File: config.mk
export PLATFORM = asap7
export DESIGN_NAME = mult_share_arbiter_flat
export DESIGN_NICKNAME = d
export VERILOG_FILES = /design/src/rtl/mult_share_arbiter_if.sv /design/src/rtl/mult_share_arbiter.sv /design/src/flat_wrapper.sv
export SDC_FILE = /design/constraint.sdc
export NUM_CORES = 1
export LEC_CHECK = 0
export BUFFER_PORTS_ARGS = -buffer_cell BUFx2_ASAP7_75t_R
export CAP_MARGIN = 25
export CORE_ASPECT_RATIO = 1.4
export CORE_UTILIZATION = 45
export CORNER = TC
export DETAILED_ROUTE_END_ITERATION = 8
export PLACE_DENSITY = 0.73
export SKIP_CTS_REPAIR_TIMING = 1
export SLEW_MARGIN = 20
export SYNTH_ARGS = -nofsm -noshare
export SYNTH_HDL_FRONTEND = slang
export SYNTH_SLANG_ARGS = --single-unit
export TNS_END_PERCENT = 30
File: constraint.sdc
# times in ps, capacitances in fF
create_clock -name clk -period 480 [get_ports clk]
set_input_delay 48 -clock clk [delete_from_list [all_inputs] [get_ports clk]]
set_output_delay 48 -clock clk [all_outputs]
set_load 0.5 [all_outputs]
File: src/rtl/mult_share_arbiter_if.sv
// Handshake bundle between the multiplier-sharing arbiter, its requesters and the multiplier.
// master is the arbiter's view; slave is the environment (requesters plus multiplier).
interface mult_share_arbiter_if #(
  parameter int N     = 4,
  parameter int WIDTH = 8
);
  logic [N-1:0]       req_valid;
  logic [N-1:0]       req_ready;
  logic [N*WIDTH-1:0] req_a;
  logic [N*WIDTH-1:0] req_b;
  logic [N-1:0]       rsp_valid;
  logic [N-1:0]       rsp_ready;
  logic [WIDTH-1:0]   rsp_data;
  logic               mul_valid;
  logic               mul_ready;
  logic [WIDTH-1:0]   mul_a;
  logic [WIDTH-1:0]   mul_b;
  logic               mul_done;
  logic [WIDTH-1:0]   mul_p;

  modport master (
    input  req_valid, req_a, req_b, rsp_ready, mul_ready, mul_done, mul_p,
    output req_ready, rsp_valid, rsp_data, mul_valid, mul_a, mul_b
  );

  modport slave (
    output req_valid, req_a, req_b, rsp_ready, mul_ready, mul_done, mul_p,
    input  req_ready, rsp_valid, rsp_data, mul_valid, mul_a, mul_b
  );
endinterface

File: src/rtl/mult_share_arbiter.sv
// Round-robin sharing of one multiplier among N requesters, one transaction in flight,
// with a completed-operation counter and a sticky watchdog flag for hung multiplies.
//
// state   | meaning
// IDLE    | pick next requester round-robin, pulse req_ready, latch operands
// ISSUE   | present operands to multiplier until accepted
// WAIT    | await mul_done, watchdog running
// RESP    | hold product for granted requester until it takes it
module mult_share_arbiter #(
  parameter int N       = 4,
  parameter int WIDTH   = 8,
  parameter int IDW     = 2,
  parameter int TIMEOUT = 64
) (
  input  logic                 clk,
  input  logic                 rst,
  mult_share_arbiter_if.master bus,
  output logic [IDW-1:0]       grant_id,
  output logic                 busy,
  output logic [15:0]          op_count,
  output logic                 err
);
  localparam int WDW = $clog2(TIMEOUT + 1);

  typedef enum logic [1:0] {S_IDLE, S_ISSUE, S_WAIT, S_RESP} state_t;

  state_t           state, state_nx;
  logic [IDW-1:0]   last_grant;
  logic [IDW-1:0]   pick;
  logic             pick_found;
  logic [WIDTH-1:0] mul_a_q, mul_b_q, rsp_data_q;
  logic [WDW-1:0]   wdog;
  logic             timeout_hit;

  // First valid requester after the last one served, wrapping.
  always_comb begin
    pick       = '0;
    pick_found = 1'b0;
    for (int k = 1; k <= N; k++) begin
      if (!pick_found && bus.req_valid[(int'(last_grant) + k) % N]) begin
        pick_found = 1'b1;
        pick       = IDW'((int'(last_grant) + k) % N);
      end
    end
  end

  assign timeout_hit = (wdog == WDW'(TIMEOUT - 1));

  always_comb begin
    state_nx      = state;
    bus.req_ready = '0;
    bus.mul_valid = 1'b0;
    bus.rsp_valid = '0;
    case (state)
      S_IDLE: begin
        if (!rst && pick_found) begin
          bus.req_ready[pick] = 1'b1;
          state_nx            = S_ISSUE;
        end
      end
      S_ISSUE: begin
        bus.mul_valid = 1'b1;
        if (bus.mul_ready) state_nx = S_WAIT;
      end
      S_WAIT: begin
        if (bus.mul_done || timeout_hit) state_nx = S_RESP;
      end
      S_RESP: begin
        bus.rsp_valid[grant_id] = 1'b1;
        if (bus.rsp_ready[grant_id]) state_nx = S_IDLE;
      end
      default: state_nx = S_IDLE;
    endcase
  end

  always_ff @(posedge clk) begin
    if (rst) begin
      state      <= S_IDLE;
      last_grant <= IDW'(N - 1);
      grant_id   <= '0;
      mul_a_q    <= '0;
      mul_b_q    <= '0;
      rsp_data_q <= '0;
      wdog       <= '0;
      op_count   <= '0;
      err        <= 1'b0;
    end else begin
      state <= state_nx;
      case (state)
        S_IDLE: begin
          if (pick_found) begin
            grant_id <= pick;
            mul_a_q  <= bus.req_a[int'(pick) * WIDTH +: WIDTH];
            mul_b_q  <= bus.req_b[int'(pick) * WIDTH +: WIDTH];
          end
        end
        S_ISSUE: begin
          if (bus.mul_ready) wdog <= '0;
        end
        S_WAIT: begin
          // A real product wins over a watchdog expiring in the same cycle.
          if (bus.mul_done) begin
            rsp_data_q <= bus.mul_p;
          end else if (timeout_hit) begin
            err        <= 1'b1;
            rsp_data_q <= '0;
          end else begin
            wdog <= wdog + 1'b1;
          end
        end
        S_RESP: begin
          if (bus.rsp_ready[grant_id]) begin
            last_grant <= grant_id;
            op_count   <= op_count + 16'd1;
          end
        end
        default: ;
      endcase
    end
  end

  assign bus.mul_a    = mul_a_q;
  assign bus.mul_b    = mul_b_q;
  assign bus.rsp_data = rsp_data_q;
  assign busy         = (state != S_IDLE);
endmodule
File: src/flat_wrapper.sv
// flat-port wrapper written by rule: the top's interface ports become plain ports
module mult_share_arbiter_flat 
#(
  parameter int N       = 4,
  parameter int WIDTH   = 8,
  parameter int IDW     = 2,
  parameter int TIMEOUT = 64
)
  (clk, rst, grant_id, busy, op_count, err, bus_req_valid, bus_req_a, bus_req_b, bus_rsp_ready, bus_mul_ready, bus_mul_done, bus_mul_p, bus_req_ready, bus_rsp_valid, bus_rsp_data, bus_mul_valid, bus_mul_a, bus_mul_b);
  mult_share_arbiter_if #(.N(N), .WIDTH(WIDTH)) bus_i ();
  input  logic clk;
  input  logic rst;
  output logic [IDW-1:0] grant_id;
  output logic busy;
  output logic [15:0] op_count;
  output logic err;
  input wire logic [$bits(bus_i.req_valid)-1:0] bus_req_valid;
  input wire logic [$bits(bus_i.req_a)-1:0] bus_req_a;
  input wire logic [$bits(bus_i.req_b)-1:0] bus_req_b;
  input wire logic [$bits(bus_i.rsp_ready)-1:0] bus_rsp_ready;
  input wire logic [$bits(bus_i.mul_ready)-1:0] bus_mul_ready;
  input wire logic [$bits(bus_i.mul_done)-1:0] bus_mul_done;
  input wire logic [$bits(bus_i.mul_p)-1:0] bus_mul_p;
  output wire logic [$bits(bus_i.req_ready)-1:0] bus_req_ready;
  output wire logic [$bits(bus_i.rsp_valid)-1:0] bus_rsp_valid;
  output wire logic [$bits(bus_i.rsp_data)-1:0] bus_rsp_data;
  output wire logic [$bits(bus_i.mul_valid)-1:0] bus_mul_valid;
  output wire logic [$bits(bus_i.mul_a)-1:0] bus_mul_a;
  output wire logic [$bits(bus_i.mul_b)-1:0] bus_mul_b;
  assign bus_i.req_valid = bus_req_valid;
  assign bus_i.req_a = bus_req_a;
  assign bus_i.req_b = bus_req_b;
  assign bus_i.rsp_ready = bus_rsp_ready;
  assign bus_i.mul_ready = bus_mul_ready;
  assign bus_i.mul_done = bus_mul_done;
  assign bus_i.mul_p = bus_mul_p;
  assign bus_req_ready = bus_i.req_ready;
  assign bus_rsp_valid = bus_i.rsp_valid;
  assign bus_rsp_data = bus_i.rsp_data;
  assign bus_mul_valid = bus_i.mul_valid;
  assign bus_mul_a = bus_i.mul_a;
  assign bus_mul_b = bus_i.mul_b;
  mult_share_arbiter #(.N(N), .WIDTH(WIDTH), .IDW(IDW), .TIMEOUT(TIMEOUT)) u_core (.clk(clk), .rst(rst), .bus(bus_i), .grant_id(grant_id), .busy(busy), .op_count(op_count), .err(err));
endmodule
# --- Yosys cells after proc, flatten, opt, wreduce, memory -nomap -nowiden ---
# Cells that the tools add are included.
classes:
  bitwise: 5
  addsub: 6
  shifts: 2
  mux: 41
  n_lt_le_gt_ge: 8
  n_eq_ne: 10
  n_reduce_logical: 25
op_table:
  columns: ["op", "n"]
  rows:
  - ["32-bit by 6-bit indexed part select with 8-bit output", 2]
  - ["7-bit 2-to-1 mux", 3]
  - ["16-bit by 1-bit adder with 16-bit output (second input constant)", 1]
  - ["3-bit by 4-bit less-than comparator with 1-bit output (second input constant)", 4]
  - ["1-bit 2-to-1 mux", 16]
  - ["2-bit 2-to-1 mux", 8]
  - ["8-bit 2-to-1 mux", 2]
  - ["7-bit one-hot mux with 2 select lines", 1]
  - ["4-bit 2-to-1 mux", 3]
  - ["1-bit binary-select mux with 2-bit select", 5]
  - ["2-bit one-hot mux with 4 select lines", 1]
  - ["4-bit AND reduction", 2]
  - ["2-bit OR reduction", 4]
  - ["7-bit by 1-bit adder with 7-bit output (second input constant)", 1]
  - ["7-bit by 6-bit equality test with 1-bit output (second input constant)", 1]
  - ["1-bit logical AND", 6]
  - ["2-bit by 3-bit less-than comparator with 1-bit output (second input constant)", 2]
  - ["2-bit by 1-bit inequality test with 1-bit output (second input constant)", 3]
  - ["2-bit inequality test (second input constant)", 3]
  - ["2-bit AND reduction", 3]
  - ["2-bit nonzero test", 3]
  - ["2-bit by 1-bit adder with 2-bit output (second input constant)", 2]
  - ["2-bit adder (second input constant)", 2]
  - ["1-bit bitwise AND (first input constant)", 4]
  - ["9 further kinds", 15]
totals:
  out_inout_bits: 53
  ff_bits: 54
  in_bits: 84
  wordCells: 106

# --- Logic depth before layout (Yosys ltp) ---
logic_depth:
  ltp_word: 22
  ltp_mapped: 8
  ltp_nobuf: 5

# --- Least setup slack after synthesis ---
# OpenSTA, ideal clock, no wires.
synth_path:
  path_type: "register -> output"
  from: "reg u_core.last_grant[0]"
  to: "out bus_req_ready[0]"
  path_stages_with_launch: 8
  arrival_time_ps: 249.5
  slack_ps: 182.5
  path_buffers: 2
  cell_sequence: "DFFHQNx1 > INVx1 > OR3x1 > AOI21x1 > OR2x2 > BUFx2 > BUFx2 > NOR3x1"
synth_via:
  elab_chain_len: 20
synth_lines:
  columns: ["element", "line_no", "text"]
  rows:
  - ["start: declaration", "mult_share_arbiter.sv:28", "logic [IDW-1:0] last_grant;"]
  - ["start signal: assignment", "mult_share_arbiter.sv:79", "last_grant <= IDW'(N - 1);"]
  - ["start signal: assignment", "mult_share_arbiter.sv:113", "last_grant <= grant_id;"]
  - ["2-bit by 1-bit adder with 2-bit output", "mult_share_arbiter.sv:40, mult_share_arbiter.sv:42", null]
  - ["1-bit binary-select mux with 2-bit select", "mult_share_arbiter.sv:40", "if (!pick_found && bus.req_valid[(int'(last_grant) + k) % N]) begin"]
  - ["1-bit 2-to-1 mux (implied by the code) (2 in series)", "mult_share_arbiter.sv:40", null]
  - ["1-bit 2-to-1 mux", "mult_share_arbiter.sv:40", null]
  - ["1-bit logical NOT", "mult_share_arbiter.sv:40", null]
  - ["1-bit logical AND", "mult_share_arbiter.sv:40", null]
  - ["1-bit 2-to-1 mux", "mult_share_arbiter.sv:40", null]
  - ["1-bit logical NOT", "mult_share_arbiter.sv:40", null]
  - ["[3 not listed]", null, null]
  - ["1-bit logical AND", "mult_share_arbiter.sv:40", null]
  - ["2-bit 2-to-1 mux", "mult_share_arbiter.sv:40", null]
  - ["2-bit by 3-bit less-than comparator with 1-bit output (implied by the code) / 2-bit by 1-bit >= comparator with 1-bit output (equally long branches)", "mult_share_arbiter.sv:57", "bus.req_ready[pick] = 1'b1;"]
  - ["1-bit logical AND (implied by the code)", "mult_share_arbiter.sv:57", null]
  - ["1-bit 2-to-1 mux (implied by the code)", "mult_share_arbiter.sv:57", null]
  - ["1-bit demux with 2-bit select", "mult_share_arbiter.sv:57", null]
  - ["4-bit 2-to-1 mux *", "mult_share_arbiter.sv:56", "if (!rst && pick_found) begin"]
  - ["4-bit 2-to-1 mux *", "mult_share_arbiter.sv:54", "case (state)"]
  - ["end: declaration", "flat_wrapper.sv:24", "output wire logic [$bits(bus_i.req_ready)-1:0] bus_req_ready;"]
# Mark *: on every way between the ends. The rest lies on a longest branch, timed or not. The select of a mux whose other input is x is not followed.

# --- Worst setup path after layout ---
# Same ends and word-level chain as after synthesis.

==> impl_metrics.yaml <==
global_route:
  gr-total-overflow: 0
  grt_start_max_net_pins: 34
  grt_util_all_layers_pct: 8.82
  global_route_wire_length_before_repair_um: 1850
  grt_pass1_vias: 4013
pwr:
  switching_share_pct: 28.9
  clock_power_share_pct: 21.0
  net-switching-power_mw: 0.0855
  power.share.sequential_pct: 51.8
  power_per_cell_area_nw_per_um2: 4880
  power.ir.vdd_worst_uv: 1590
  total_leakage_power_nw: 52.3
  internal_power_contribution_mw: 0.211
  combPwrFrac_pct: 27.2
sta:
  transition_at_the_pin_with_the_smallest_max_transition_slack_ps: 187
  finClkSkew_ps: 3.05
  timing.final.crit_period_ps: 419
  unrepaired_setup_endpoints_after_global_routing: "no"
  fin_hold_ws_ps: 18.0
  max_freq_ghz: 2.39
  relSlewSlack_pct: 41.7
  post-route-period-util_pct: 87.3
  finalHoldViolCount: 0
  setup_violations: 0
  maxSlewViolCount: 0
  tns_ps: 0
placement:
  io_buffer_count: 136
  detailed_place_hpwl_um: 884
  final_estimated_routing_congestion_in_global_placement: 0.551
floorplan:
  die_area_um2: 157
  top_level_ports: 137
  die-height_um: 14.4
  num_rows: 45
  fp.coreArea_um2: 107
  die-width_um: 10.9
  start_util_pct: 46.3
min_path:
  min_path_cells: 3
  hold_end: "u_core.err"
  hold_removal_path_class: "in -> reg"
  min_from: "bus_mul_done"
routing:
  via_per_inst: 6.75
  drc: 0
  via_count: 4166
  ant_nets: 0
  drt_wl_total_um: 1130
  wl_cell_um: 1.83
  dr.first_iter.drc_count: 113
  drt_pre_antenna_iters: 4
layout:
  final_net_count: 611
  share_of_final_layout_standard_cells_stronger_than_drive_strength_1_pct: 47.2
  fillCellCount: 650
  area_growth_syn_to_layout_pct: 22.6
  antenna_cells: 0
  final_core_util_pct: 56.7
logic_synthesis:
  register_bit_total_from_synthesis: 54
  syn-mean-instance-area_um2: 0.121
  synth_fp_nets: 494
  asyncSetResetFlopFracSynth_pct: 0
  ys_warn_count: 1
  post_synth_inst_count: 410
  top_cells_by_area_synth: "DFFHQNx1_ASAP7_75t_R (32%), OA211x2_ASAP7_75t_R (9.7%), AND2x2_ASAP7_75t_R (6.4%), INVx1_ASAP7_75t_R (6.0%), AOI21x1_ASAP7_75t_R (5.2%)"
  synthDistinctLibCells: 35
  yosys.area.top_type: "DFFHQNx1_ASAP7_75t_R"
  synth_top_area_share_pct: 31.8
  dominantRegCellSynth: "DFFHQNx1_ASAP7_75t_R"
  synth_seq_area_share_pct: 31.8
  yosysMostFrequentCell: "INVx1_ASAP7_75t_R"
  synth_common_cells: "INVx1_ASAP7_75t_R (68), DFFHQNx1_ASAP7_75t_R (54), OA211x2_ASAP7_75t_R (41)"
  synthesis.area_um2: 49.5
worst_setup_path:
  worst_endpoint_data_arrival_time_ps: 371
  crit_path_max_fanout: 19
  timing.rr.start: "u_core.last_grant[1]"
  timing.critical_path.required_ps: 432
  worst_r2r_path_depth: 5
  cp_num_buf_inv: 2
  startpoint_type: "flop"
  critical-path-top-delay-family: "simple AND/OR/NAND/NOR gates"
  endpoint_type_of_the_worst_setup_path: "output pin"
  worstPathCellList: "INVx1 -> OR3x1 -> AOI21x1 -> OR2x2 -> NOR3x1 -> BUFx2"
  rr_endpoint: "u_core.bus.mul_a[1]"
  worst_path_max_delay_cell: "DFFHQNx1_ASAP7_75t_R"
  critPathMaxStageDelay_ps: 79
  timing.reg2reg.setup_slack_ps: 121
  critPathKind: "reg -> out"
clock_network:
  clock_latency_on_the_worst_skew_pair_ps: 58
  ctsRootBufferMaster: "BUFx4_ASAP7_75t_R"
  clock_tree_from_tritoncts: "done"
  clkSlewWorstSetupHoldPaths_ps: 27
  numCtsBuffers: 5
  clock_path_buffers: 2
  cts-htree-levels: 2
  cts.sink_count: 54
outcome:
  run_status: "complete, no violations"
flow_run:
  maximum_capacitance_violations: 0
-- cell usage in the layout, fill, tap and decap left out, drive strengths merged, types with 6 or more instances in the layout --
| cell type | n |
|---|---|
| BUF | 148 |
| INV | 71 |
| DFFHQN | 54 |
| OA211 | 41 |
| AND2 | 36 |
| AOI21 | 22 |
| OR3 | 19 |
| AO32 | 17 |
| AO221 | 17 |
| NAND2 | 16 |
| AND3 | 14 |
| AO21 | 11 |
| OAI21 | 9 |
| OAI22 | 8 |
| XNOR2 | 8 |
| NOR3 | 6 |
| OR2 | 6 |
| OR5 | 6 |
-- worst min-delay path, cell delays in order --
cell	delay (ps)
BUFx2_ASAP7_75t_R	15
OR5x1_ASAP7_75t_R	21
AOI21x1_ASAP7_75t_R	9
-- kinds of logic (layout without fill, tap and decap cells) --
family	after synthesis	in the layout	share of synthesized area (%)
flops	54	54	31.8
compound gates	131	131	32.1
simple gates	115	115	22.1
buf+inv	102	219	11.4
xor+xnor	8	8	2.65
-- worst max path at each step --
stage / to / slack [ps] / cells after the start / from
floorplan: bus_req_ready[0] / 183 / 7 / u_core.last_grant[0]
global placement: bus_req_ready[0] / 123 / 7 / bus_req_valid[3]
detailed placement: bus_req_ready[0] / 118 / 7 / bus_req_valid[3]
CTS: bus_req_ready[0] / 62 / 6 / u_core.last_grant[0]
global route: bus_req_ready[0] / 46 / 6 / u_core.last_grant[0]
finish: bus_req_ready[0] / 61 / 6 / u_core.last_grant[0]
-- metal layers --
layer / vias to the layer above / global-route usage, % / wire length, um
M7: - / 0 / 0
M6: 0 / 0 / 0
M5: 0 / 2.90 / 48
M4: 51 / 4.87 / 156
M3: 313 / 17.4 / 528
M2: 2124 / 17.8 / 398
M1: 1678 / - / -
-- power groups by stage --
stage | Sequential, mW | Clock (mW) | Combinational [mW]
2_1_floorplan | 0.156 | 0 | 0.0600
3_3_place_gp | 0.159 | 0 | 0.0804
3_5_place_dp | 0.159 | 0 | 0.0808
4_1_cts | 0.153 | 0.0634 | 0.0811
5_1_grt | 0.154 | 0.0668 | 0.0850
6_report | 0.153 | 0.0621 | 0.0806
-- through the flow --
stage	power (mW)	cell area [um^2]	setup WS (ps)	std cells
after global placement	0.240	60.0	123	610
after floorplan	0.216	49.5	183	410
final	0.296	60.7	61.0	617
after global routing	0.306	60.7	46.2	617
after detailed placement	0.240	60.0	118	610
after CTS	0.298	60.7	62.0	617
-- sequential cells by signal, summed over array words and instances, names as in the netlist --
name                 count
u_core.bus.rsp_data      8
u_core.op_count         16
u_core.err               1
u_core.state             2
u_core.bus.mul_a         8
u_core.last_grant        2
u_core.wdog              7
u_core.bus.mul_b         8
u_core.grant_id          2
-- cell type report --
class	instances	area, um^2	share of cell area [%]
tap	90	2.62	4.33
multi-input combinational	254	28.1	46.4
timing repair buffer	141	10.4	17.1
clock buffer	7	0.656	1.08
inverter	71	3.16	5.22
sequential	54	15.7	26.0
Power figures use the tool's default switching activity.
